### config.mk
export PLATFORM = asap7
export DESIGN_NAME = spi_slave_fsm
export DESIGN_NICKNAME = d
export VERILOG_FILES = /design/src/rtl/spi_pkg.sv /design/src/rtl/spi_sync.sv /design/src/rtl/spi_slave_fsm.sv
export SDC_FILE = /design/constraint.sdc
export NUM_CORES = 1
export LEC_CHECK = 0
export BUFFER_PORTS_ARGS = -buffer_cell BUFx2_ASAP7_75t_R
export CAP_MARGIN = 10
export CORE_AREA = 1 1 5.1 5.3
export CORNER = TC
export DETAILED_ROUTE_END_ITERATION = 7
export DIE_AREA = 0 0 6.1 6.3
export SLEW_MARGIN = 25
export SYNTH_ARGS = -nofsm -noshare
export SYNTH_HDL_FRONTEND = slang
export SYNTH_SLANG_ARGS = --single-unit
### constraint.sdc
# times in ps, capacitances in fF
create_clock -name clk -period 310 [get_ports clk]
set_input_delay 31 -clock clk [delete_from_list [all_inputs] [get_ports clk]]
set_output_delay 31 -clock clk [all_outputs]
set_load 5 [all_outputs]
### src/rtl/spi_pkg.sv
// Shared types and helpers for the SPI slave timing core.
// Mode encoding, FSM states and strobe-edge selection.
package spi_pkg;

  typedef logic [1:0] spi_mode_t;

  localparam spi_mode_t SPI_MODE0 = 2'b00;
  localparam spi_mode_t SPI_MODE1 = 2'b01;
  localparam spi_mode_t SPI_MODE2 = 2'b10;
  localparam spi_mode_t SPI_MODE3 = 2'b11;

  typedef enum logic {
    IDLE,
    ACTIVE
  } state_t;

  function automatic logic sample_on_rise(input spi_mode_t m);
    return ~(m[1] ^ m[0]);
  endfunction

endpackage

### src/rtl/spi_sync.sv
// N-flop bit synchronizer for asynchronous SPI pins.
// Synchronous active-high reset clears every stage.
module spi_sync #(
  parameter int N = 2
) (
  input  logic clk,
  input  logic reset,
  input  logic d,
  output logic q
);

  logic [N-1:0] sr;

  always_ff @(posedge clk) begin
    if (reset) sr <= '0;
    else       sr <= {sr[N-2:0], d};
  end

  assign q = sr[N-1];

endmodule

### src/rtl/spi_slave_fsm.sv
// SPI slave timing core: synchronizes CS/SCLK and emits
// one-clock shift/sample strobes according to the SPI mode.
module spi_slave_fsm
  import spi_pkg::*;
#(
  parameter int SYNC_STAGES = 2
) (
  input  logic       clk,
  input  logic       reset,
  input  logic [1:0] mode,
  input  logic       cs,
  input  logic       sclk,
  output logic       shift,
  output logic       sample
);

  logic      cs_s, sclk_s;
  logic      sclk_d, cs_q;
  logic      rise_q, fall_q;
  state_t    state_q, state_n;
  spi_mode_t mode_q, mode_n;
  logic      shift_n, sample_n;

  spi_sync #(.N(SYNC_STAGES)) u_cs_sync (
    .clk   (clk),
    .reset (reset),
    .d     (cs),
    .q     (cs_s)
  );

  spi_sync #(.N(SYNC_STAGES)) u_sclk_sync (
    .clk   (clk),
    .reset (reset),
    .d     (sclk),
    .q     (sclk_s)
  );

  // cs_q trails cs_s by one clk so an edge arriving with CS
  // assertion is still seen in IDLE and dropped.
  always_ff @(posedge clk) begin
    if (reset) begin
      sclk_d  <= 1'b0;
      cs_q    <= 1'b0;
      rise_q  <= 1'b0;
      fall_q  <= 1'b0;
      state_q <= IDLE;
      mode_q  <= SPI_MODE0;
      shift   <= 1'b0;
      sample  <= 1'b0;
    end else begin
      sclk_d  <= sclk_s;
      cs_q    <= cs_s;
      rise_q  <= sclk_s & ~sclk_d;
      fall_q  <= ~sclk_s & sclk_d;
      state_q <= state_n;
      mode_q  <= mode_n;
      shift   <= shift_n;
      sample  <= sample_n;
    end
  end

  always_comb begin
    state_n  = state_q;
    mode_n   = mode_q;
    shift_n  = 1'b0;
    sample_n = 1'b0;
    unique case (state_q)
      IDLE: begin
        if (!cs_q) begin
          state_n = ACTIVE;
          mode_n  = mode;
        end
      end
      ACTIVE: begin
        if (cs_q) begin
          state_n = IDLE;
        end else if (sample_on_rise(mode_q)) begin
          sample_n = rise_q;
          shift_n  = fall_q;
        end else begin
          shift_n  = rise_q;
          sample_n = fall_q;
        end
      end
      default: state_n = IDLE;
    endcase
  end

endmodule

== Word-level counts from Yosys, hierarchy flattened ==
Index checks and enable logic that the tools add are counted.

* Flip-flop bits (word level): 13
* Input bits: 6
* Output and inout bits: 2
* Logic and storage cells: 22

* Muxes and demuxes: 3
* Bitwise logic cells: 7
* Reductions and logical operators: 2

{| class="wikitable"
|+ Operators by type and width
! operator !! count
|-
| $not A1 Y1 || 4
|-
| $mux W1 || 3
|-
| $reduce_or A3 Y1 || 1
|-
| $and A1 B1 Y1 || 2
|-
| $reduce_and A2 Y1 || 1
|-
| $xor A1 B1 Y1 || 1
|}

== Logic depth before layout (Yosys ltp) ==
Gate-level depths: netlist of the first run.

* Depth in word-level cells: 2
* Gate-level depth with buffers: 3
* Depth with buffers taken out: 3

== Hierarchy ==
From an unflattened synthesis of the first run, not the netlist that was laid out.

* Cells, all modules: 43
* Area total of the unflattened synthesis: 6.561 um2

{| class="wikitable"
|+ Modules (own cells, without submodules)
! module !! times used !! cells each !! area an instance (um2)
|-
| spi_slave_fsm || 1 || 31 || 4.724
|-
| spi_sync || 2 || 6 || 0.919
|}

== Least setup slack after synthesis of the first run ==
Ideal clock, no wire load.

* Path type: reg2reg
* Start point: reg mode_q[0]
* End point: reg sample
* Arrival time: 129.3 ps
* Required time: 288.5 ps
* Setup slack: 159.2 ps
* Stages on the path, launching flop included: 4
* Buffers on the path: 0
* Clock period less this slack: 150.8 ps
* Cell sequence: DFFHQNx1 > XOR2x2 > AND2x2 > AOI211x1

* Cells in the longest elaborated chain, start to end: 2

{| class="wikitable"
|+ Ends and longest elaborated chain
! what !! line !! RTL
|-
| from (decl) || spi_slave_fsm.sv:21 || <nowiki>spi_mode_t mode_q, mode_n;</nowiki>
|-
| from (signal assigned) || spi_slave_fsm.sv:56 || <nowiki>mode_q <= mode_n;</nowiki>
|-
| $xor A1 B1 Y1 || spi_pkg.sv:18 || <nowiki>return ~(m[1] ^ m[0]);</nowiki>
|-
| $mux W1 || spi_slave_fsm.sv:77 || <nowiki>end else if (sample_on_rise(mode_q)) begin</nowiki>
|-
| to (signal assigned) || spi_slave_fsm.sv:58 || <nowiki>sample <= sample_n;</nowiki>
|-
| to (decl) || spi_slave_fsm.sv:14 || <nowiki>output logic sample</nowiki>
|}

No other way between the ends.
A chain may end at the register's enable or synchronous reset.

== Worst setup path after layout of the first run ==
* Start point: reg shift
* End point: out shift

{| class="wikitable"
|+ RTL lines
! what !! line !! RTL
|-
| from (decl) || spi_slave_fsm.sv:13 || <nowiki>output logic shift,</nowiki>
|-
| from (signal assigned) || spi_slave_fsm.sv:57 || <nowiki>shift <= shift_n;</nowiki>
|}

No word-level cell between the ends.

==> results of run 1 <==
cell families (layout without fill, tap and decap cells):
family | count (synthesis) | count (layout) | share of synthesized area
simple gates | 15 | 15 | 0.205
flops | 13 | 13 | 0.594
buf+inv | 6 | 16 | 0.0571
compound gates | 4 | 4 | 0.0913
xor+xnor | 2 | 2 | 0.0525
worst paths after layout:
| check | from | endpoint | cells past startpoint |
|---|---|---|---|
| min reg2reg | u_sclk_sync.sr[0] | u_sclk_sync.sr[1] | 1 |
| max | shift | shift | 2 |
| min | sclk | u_sclk_sync.sr[0] | 2 |
| max reg2reg | mode_q[0] | sample | 3 |
Yosys cell counts, drive strengths merged:
library cell,instances,area share
AND2,6,0.082
AND3,1,0.014
AOI211,2,0.055
BUF,1,0.023
DFFHQN,13,0.59
INV,5,0.034
NAND2,3,0.041
NOR2,4,0.055
OA211,2,0.037
OR3,1,0.014
XNOR2,1,0.027
XOR2,1,0.025
flip-flops by register name, indices dropped and copies added (netlist names):
| signal | count |
|---|---|
| cs_q | 1 |
| state_q | 1 |
| fall_q | 1 |
| shift | 1 |
| sclk_d | 1 |
| mode_q | 2 |
| u_cs_sync.sr | 2 |
| sample | 1 |
| u_sclk_sync.sr | 2 |
| rise_q | 1 |
metal layers:
metal | part of all wire | routed length (µm)
M3 | 0.44 | 33
M5 | 0.013 | 1
M4 | 0.067 | 5
M2 | 0.45 | 34
M6 | 0 | 0
M7 | 0 | 0
final cells by class:
cell class / count / area share
Tap cell: 30 / 0.110
Inverter: 5 / 0.0276
Multi-Input combinational cell: 21 / 0.282
Clock buffer: 4 / 0.0368
Timing Repair Buffer: 7 / 0.0645
Sequential cell: 13 / 0.479
through the flow:
stage / instances / hold WS (ps) / power [µW] / utilization / area (µm²)
after floorplan: 40 / 37.0 / 63.9 / - / 6.39
after global routing: 80 / 3.02 / 95.0 / 0.483 / 7.92
after global placement: 76 / 48.9 / 65.3 / 0.465 / 7.63
after detailed placement: 76 / 49.4 / 65.7 / 0.465 / 7.63
after CTS: 80 / 5.76 / 92.6 / 0.483 / 7.92
final: 80 / 6.37 / 91.8 / 0.483 / 7.92
power groups by stage:
stage	logic [µW]	clock network, µW	registers (µW)
CTS	10.2	28.8	53.5
finish	10.1	28.2	53.5
global route	10.6	30.7	53.7
floorplan	8.52	0	55.4
detailed placement	10.2	0	55.5
global placement	9.91	0	55.4
critical path: stages (launching register included):
cell,delay (ps)
DFFHQNx1,51
INVx1,11
BUFx2,27
==> flow_metrics.env, run 1 <==
export IMPL_power_leakage_uw=0.00562
export IMPL_grt_pass1_vias=333
export IMPL_finalCritPeriodShare=0.519
export IMPL_use_m4=0.0206
export IMPL_crit_type="register to output port"
export IMPL_die_area_um2=38.4
export IMPL_dp_slack_ps=154
export IMPL_layout_commonest_cell="DFFHQNx1"
export IMPL_use_m2=0.0649
export IMPL_io_pins=8
export IMPL_drv_slew=0
export IMPL_slew_headroom=0.861
export IMPL_syn_inst=40
export IMPL_holdBufCountCts=0
export IMPL_seq_power_share=0.583
export IMPL_first_pass_iters=1
export IMPL_rows=15
export IMPL_cp_arrival_ps=130
export IMPL_io_buffers=7
export IMPL_die_w_um=6.10
export IMPL_fin_crit_ps=161
export IMPL_cts_sinks=13
export IMPL_fmax_ghz=6.22
export IMPL_netlist_area_um2=6.39
export IMPL_syn_num_nets=46
export IMPL_core_um2=16.4
export IMPL_cp_start_kind="register"
export IMPL_cp_max_fo=1
export IMPL_worstSetupEndpointType="output port"
export IMPL_worstPathRequired_ps=279
export IMPL_postCtsSetupRepairBufs=0
export IMPL_r2r_setup_slack_ps=157
export IMPL_cts_tree="done"
export IMPL_grt_max_degree=8
export IMPL_htreeDepth=1
export IMPL_setup_violations=0
export IMPL_initial_core_util=0.389
export IMPL_multi_input_comb_area_um2=2.23
export IMPL_grt_use_total=0.0310
export IMPL_ir_worst_vdd_v=0.00261
export IMPL_hold_class="input port to register"
export IMPL_p_switching_uw=21.5
export IMPL_clock_root_buffer="BUFx2"
export IMPL_wl_per_cell_um=0.938
export IMPL_cts_resized=0
export IMPL_cts_buffers=3
export IMPL_clock_latency_ps=41
export IMPL_grt_util_m3=0.0504
export IMPL_comb_power_share=0.110
export IMPL_switching_share=0.234
export IMPL_avgSynthCellArea_um2=0.160
export IMPL_routabilityCongestion=0.461
export IMPL_grt_busiest_layer="M2"
export IMPL_cap_violations=0
export IMPL_power_density_nw_per_um2=11600
export IMPL_rsz0062_at_grt="false"
export IMPL_fin_nets=57
export IMPL_synth_seq_area_share=0.594
export IMPL_ys_types=12
export IMPL_postRouteAntennaNets=0
export IMPL_clockBufferDepth=2
export IMPL_hold_violations=0
export IMPL_status="completed"
export IMPL_syn2layout_area_growth_pct=24.0
export IMPL_finClkSkew_ps=2.54
export IMPL_mostFrequentLayoutCells="DFFHQNx1, BUFx2, AND2x2"
export IMPL_grt_pass1_wl_um=139
export IMPL_antenna_cells=0
export IMPL_drtIter0Drc=0
export IMPL_drc_errors=0
export IMPL_ys_ff_latch=13
export IMPL_yosysWarnings=1
export IMPL_fin_ws_ps=149
export IMPL_regArea_um2=3.79
export IMPL_layout_drive_gt1_share=0.400
export IMPL_vias=338
export IMPL_worstMarginPinSlew_ps=44.5
export IMPL_dp_hpwl_um=60.2
export IMPL_via_per_inst=4.23
export IMPL_drt_wl_total_um=75
export IMPL_grt_overflow_total=0
export IMPL_dieHeight_um=6.30
export IMPL_fin_tns_setup_ps=0
export IMPL_internal_power_uw=70.4
export IMPL_p_clk_frac=0.307
export IMPL_fillers=96
export IMPL_clk_pin_slew_worst_paths_ps=23
Note: power is estimated with default switching activity, not from simulation.
==> run 2: changes to the inputs <==
==> constraint.sdc (replaced) <==
# times in ps, capacitances in fF
create_clock -name clk -period 140 [get_ports clk]
set_input_delay 14 -clock clk [delete_from_list [all_inputs] [get_ports clk]]
set_output_delay 14 -clock clk [all_outputs]
set_load 5 [all_outputs]
==> run 2 against run 1 <==
- the run now ends with setup timing unresolved
- critical path depth increased by 1
- sequential cell count unchanged
- cell count increased by 7.5%
- combinational power increased to 2.8 times the previous value
- worst setup slack got worse by 160 ps
- worst hold slack got worse by 2.5 ps
- register-to-register slack got worse by 170 ps
- cell area increased by 6.4%
- power increased by 130%
- first-iteration DRC count increased by 6
- critical path type is now register to register
- highest routed layer unchanged
==> flow_metrics.env, run 2 (synthesis gave the netlist of run 1 again) <==
export IMPL_status="finished, violations left"
export IMPL_violations="setup timing"
export IMPL_whs_ps=3.91
export IMPL_clock_root_buffer="BUFx2"
export IMPL_drc_errors=0
export IMPL_cap_violations=0
export IMPL_top_regs="mode_q: 2 flops, u_cs_sync.sr: 2 flops, u_sclk_sync.sr: 2 flops"
export IMPL_drv_slew=0
export IMPL_dr_wl_m3_um=34
export IMPL_htreeDepth=1
export IMPL_routabilityCongestion=0.463
export IMPL_cp_arrival_ps=179
export IMPL_grt_max_degree=8
export IMPL_drt_wl_total_um=77
export IMPL_fin_crit_ps=149
export IMPL_dpl_cell_count=79
export IMPL_vias=340
export IMPL_first_pass_iters=2
export IMPL_grt_overflow_total=0
export IMPL_cts_buffers=3
export IMPL_mostFrequentLayoutCells="DFFHQNx1, BUFx2, AND2x2"
export IMPL_fin_nets=63
export IMPL_fin_tns_setup_ps=-19.0
export IMPL_slowest_stage="DFFHQNx1"
export IMPL_fin_cells=86
export IMPL_fin_area_um2=8.43
export IMPL_layout_commonest_cell="DFFHQNx1"
export IMPL_layout_drive_gt1_share=0.464
export IMPL_placed_area_um2=7.89
export IMPL_wl_per_cell_um=0.895
export IMPL_die_w_um=6.10
export IMPL_slowest_delay_ps=67
export IMPL_dieHeight_um=6.30
export IMPL_finalCritPeriodShare=1.06
export IMPL_drtIter0Drc=6
export IMPL_m4_length_um=8
export IMPL_setup_violations=4
export IMPL_io_pins=8
export IMPL_ir_worst_vdd_v=0.00569
export IMPL_hold_violations=0
export IMPL_worstMarginPinSlew_ps=42.3
export IMPL_clock_latency_ps=40
export IMPL_cts_tree="done"
export IMPL_crit_type="register to register"
export IMPL_fin_ws_ps=-8.56
export IMPL_cp_max_fo=3
export IMPL_grt_use_total=0.0302
export IMPL_power_density_nw_per_um2=24800
export IMPL_cts_sinks=13
export IMPL_worstSetupEndpointType="register"
export IMPL_rsz0062_at_grt="true"
export IMPL_finClkSkew_ps=2.62
export IMPL_postCtsSetupRepairBufs=0
export IMPL_clockBufferDepth=2
export IMPL_die_area_um2=38.4
export IMPL_hold_class="input port to register"
export IMPL_power_leakage_uw=0.00632
export IMPL_clk_pin_slew_worst_paths_ps=23
export IMPL_grt_pass1_vias=373
export IMPL_antenna_cells=0
export IMPL_syn2layout_area_growth_pct=32.0
export IMPL_grt_pass1_wl_um=139
export IMPL_initial_core_util=0.389
export IMPL_wl_m2_um=31
export IMPL_worstPathRequired_ps=170
export IMPL_core_um2=16.4
export IMPL_fin_util=0.514
export IMPL_cp_start_kind="register"
export IMPL_io_buffers=7
export IMPL_path_cells="XOR2x2, AND2x2, AOI211x1"
export IMPL_rows=15
export IMPL_via_per_inst=3.95
export IMPL_postRouteAntennaNets=0
export IMPL_slew_headroom=0.868
export IMPL_fmax_ghz=6.73
==> run 2: cell types whose count changed in the layout (fill, tap and decap cells not counted) <==
cell   delta
BUFx2     +1
BUFx3     +5
==> run 2: cell type report <==
class                      count  area [µm²]
tap                           30       0.875
sequential                    13        3.79
clock buffer                   4       0.292
multi-input combinational     21        2.23
inverter                       5       0.219
fill                          89        7.98
timing repair buffer          13        1.02
==> run 2: stage by stage <==
step | power (µW) | worst slack, ps
2_1_floorplan | 141 | -10.1
3_3_place_gp | 149 | -9.35
3_5_place_dp | 149 | -13.5
4_1_cts | 210 | -9.39
5_1_grt | 215 | -14.2
6_report | 209 | -8.56
==> run 2: path summary, 6_finish.rpt <==
check | start | endpoint | slack (ps) | depth (start not counted)
min | mode[0] | mode_q[0] | 4 | 2
max reg2reg | mode_q[1] | sample | -9 | 3
min reg2reg | u_cs_sync.sr[1] | cs_q | 49 | 1
max | mode_q[1] | sample | -9 | 3
==> run 2: report_power, final <==
part / leakage [µW] / internal [µW] / total, µW / switching, µW
Combinational: 0.00313 / 16.7 / 28.0 / 11.3
Sequential: 0.00292 / 115 / 118 / 3.71
Clock: 0.000273 / 29.0 / 62.4 / 33.5
==> run 2: repair_timing <==
action / in CTS / in global routing
hold endpoints to repair: 6 / 0
hold buffers: 3 / 0
pin swaps: 0 / 6
setup endpoints to repair: 6 / 6
gates resized for setup: 2 / 0
==> run 2: worst max-delay path: cells and delay by family (launching register included) <==
family / cells / cell delay (ps)
AO/OA/AOI/OAI: 1 / 13
flip-flops: 1 / 67
AND/OR/NAND/NOR: 1 / 21
XOR/XNOR: 1 / 38
==> run 2: layer usage <==
layer	GRT usage	part of all wire	vias up
M1	-	-	154
M2	0.0545	0.40	172
M3	0.0537	0.44	10
M4	0.0229	0.10	4
M5	0.0196	0.026	0
M6	0	0	0
M7	0	0	-
==> run 3: changes to the inputs <==
--- a/config.mk
+++ b/config.mk
@@ -11,6 +11,7 @@
 export CORNER = TC
 export DETAILED_ROUTE_END_ITERATION = 7
 export DIE_AREA = 0 0 6.1 6.3
+export MAX_ROUTING_LAYER = M5
 export SLEW_MARGIN = 25
 export SYNTH_ARGS = -nofsm -noshare
 export SYNTH_HDL_FRONTEND = slang
==> constraint.sdc (replaced) <==
# times in ps, capacitances in fF
create_clock -name clk -period 150 [get_ports clk]
set_input_delay 15 -clock clk [delete_from_list [all_inputs] [get_ports clk]]
set_output_delay 15 -clock clk [all_outputs]
set_load 5 [all_outputs]
==> run 3 against run 2 <==
- the flow now finishes without violations
- routed wire length stayed put
- critical path depth stayed put
- worst setup slack better by 9.5 ps
- cell count is 1.2% lower
- global-route usage is 1.1 points higher
- maximum frequency is 0.35% lower
- sequential cell count stayed put
- die area stayed put
- clock skew is 0.29 ps higher
- power is 7.2% lower
- critical endpoint unchanged
==> flow_metrics.env, run 3 (synthesis gave the netlist of run 1 again) <==
export IMPL_power_leakage_uw=0.00624
export IMPL_cp_max_fo=3
export IMPL_cap_violations=0
export IMPL_cts_sinks=13
export IMPL_rows=15
export IMPL_worstPathRequired_ps=179
export IMPL_clockBufferDepth=2
export IMPL_grt_overflow_total=0
export IMPL_fin_crit_ps=149
export IMPL_setup_violations=0
export IMPL_cp_arrival_ps=178
export IMPL_slew_headroom=0.871
export IMPL_hold_class="input port to register"
export IMPL_mostFrequentLayoutCells="BUFx2, DFFHQNx1, INVx1, AND2x2, NOR2x1"
export IMPL_worstMarginPinSlew_ps=41.3
export IMPL_cts_tree="done"
export IMPL_syn2layout_area_growth_pct=31.3
export IMPL_grt_use_total=0.0416
export IMPL_top_regs="mode_q: 2 flops, u_cs_sync.sr: 2 flops, u_sclk_sync.sr: 2 flops"
export IMPL_drc_errors=0
export IMPL_clock_latency_ps=40
export IMPL_fin_area_um2=8.38
export IMPL_vias=342
export IMPL_worstSetupEndpointType="register"
export IMPL_fmax_ghz=6.71
export IMPL_cts_buffers=3
export IMPL_grt_pass1_vias=376
export IMPL_dieHeight_um=6.30
export IMPL_fin_nets=62
export IMPL_dp_slack_ps=-2.61
export IMPL_dp_hpwl_um=62.8
export IMPL_first_pass_iters=2
export IMPL_rsz0062_at_grt="true"
export IMPL_dpl_cell_count=78
export IMPL_grt_max_degree=8
export IMPL_core_um2=16.4
export IMPL_status="completed"
export IMPL_cp_start_kind="register"
export IMPL_via_per_inst=4.02
export IMPL_r2r_setup_slack_ps=0.9
export IMPL_finalCritPeriodShare=0.994
export IMPL_fin_tns_setup_ps=0
export IMPL_drv_slew=0
export IMPL_placed_area_um2=7.80
export IMPL_crit_type="register to register"
export IMPL_clock_root_buffer="BUFx2"
export IMPL_drt_wl_total_um=77
export IMPL_postCtsSetupRepairBufs=0
export IMPL_wl_per_cell_um=0.906
export IMPL_antenna_cells=0
export IMPL_io_buffers=7
export IMPL_finClkSkew_ps=2.91
export IMPL_fin_ws_ps=0.911
export IMPL_hold_violations=0
export IMPL_power_density_nw_per_um2=23100
export IMPL_postRouteAntennaNets=0
export IMPL_io_pins=8
export IMPL_initial_core_util=0.389
export IMPL_fin_cells=85
export IMPL_die_w_um=6.10
export IMPL_clk_pin_slew_worst_paths_ps=22
export IMPL_finalPower_uw=194
export IMPL_htreeDepth=1
export IMPL_routabilityCongestion=0.502
export IMPL_ir_worst_vdd_v=0.00487
export IMPL_die_area_um2=38.4
export IMPL_drtIter0Drc=8
export IMPL_layout_drive_gt1_share=0.455
export IMPL_grt_pass1_wl_um=149
[run 3: cell count changes in the layout (fill, tap and decap cells not counted), sizes merged]
| cell | before | now |
|---|---|---|
| BUF | 17 | 16 |
[run 3: per-layer routing]
| metal | wire, µm | vias up | GRT usage |
|---|---|---|---|
| M7 | 0 | - | - |
| M6 | 0 | 0 | - |
| M5 | 0 | 0 | 0.0163 |
| M4 | 7 | 2 | 0.0206 |
| M3 | 38 | 8 | 0.0586 |
| M2 | 31 | 181 | 0.0628 |
| M1 | - | 151 | - |
[run 3: worst max-delay path, cell delays in order, from the launching register on]
cell and delay [ps]:
DFFHQNx1 66, XOR2x2 39, AND2x4 20, AOI211x1 13
[run 3: final cells by class]
cell class / instances / area, µm²
tap: 30 / 0.875
fill: 89 / 8.02
inverter: 5 / 0.219
multi-input combinational: 21 / 2.29
clock buffer: 4 / 0.292
sequential: 13 / 3.79
timing repair buffer: 12 / 0.919
[run 3: what timing repair did]
item | in CTS | in global routing
endpoints found under the hold margin | 6 | 0
hold buffers | 3 | 0
gates resized for setup | 0 | 2
endpoints found under the setup margin | 0 | 2
[run 3: path summary, 6_finish.rpt]
kind                         from   endpoint  cells after the start
hold reg to reg   u_cs_sync.sr[1]       cs_q                      1
hold / removal            mode[0]  mode_q[0]                      2
setup / recovery        mode_q[0]     sample                      3
setup reg to reg        mode_q[0]     sample                      3
[run 3: power by group]
part	switching (µW)	internal, µW	total [µW]
Clock	30.7	27.0	57.7
Sequential	3.43	107	111
Combinational	10.8	14.8	25.6
[run 3: through the flow]
| stage | utilization | hold WS (ps) |
|---|---|---|
| floorplan | - | 21.0 |
| global placement | 0.476 | 37.8 |
| detailed placement | 0.476 | 37.8 |
| CTS | 0.507 | 5.22 |
| global route | 0.511 | 3.24 |
| finish | 0.511 | 5.72 |
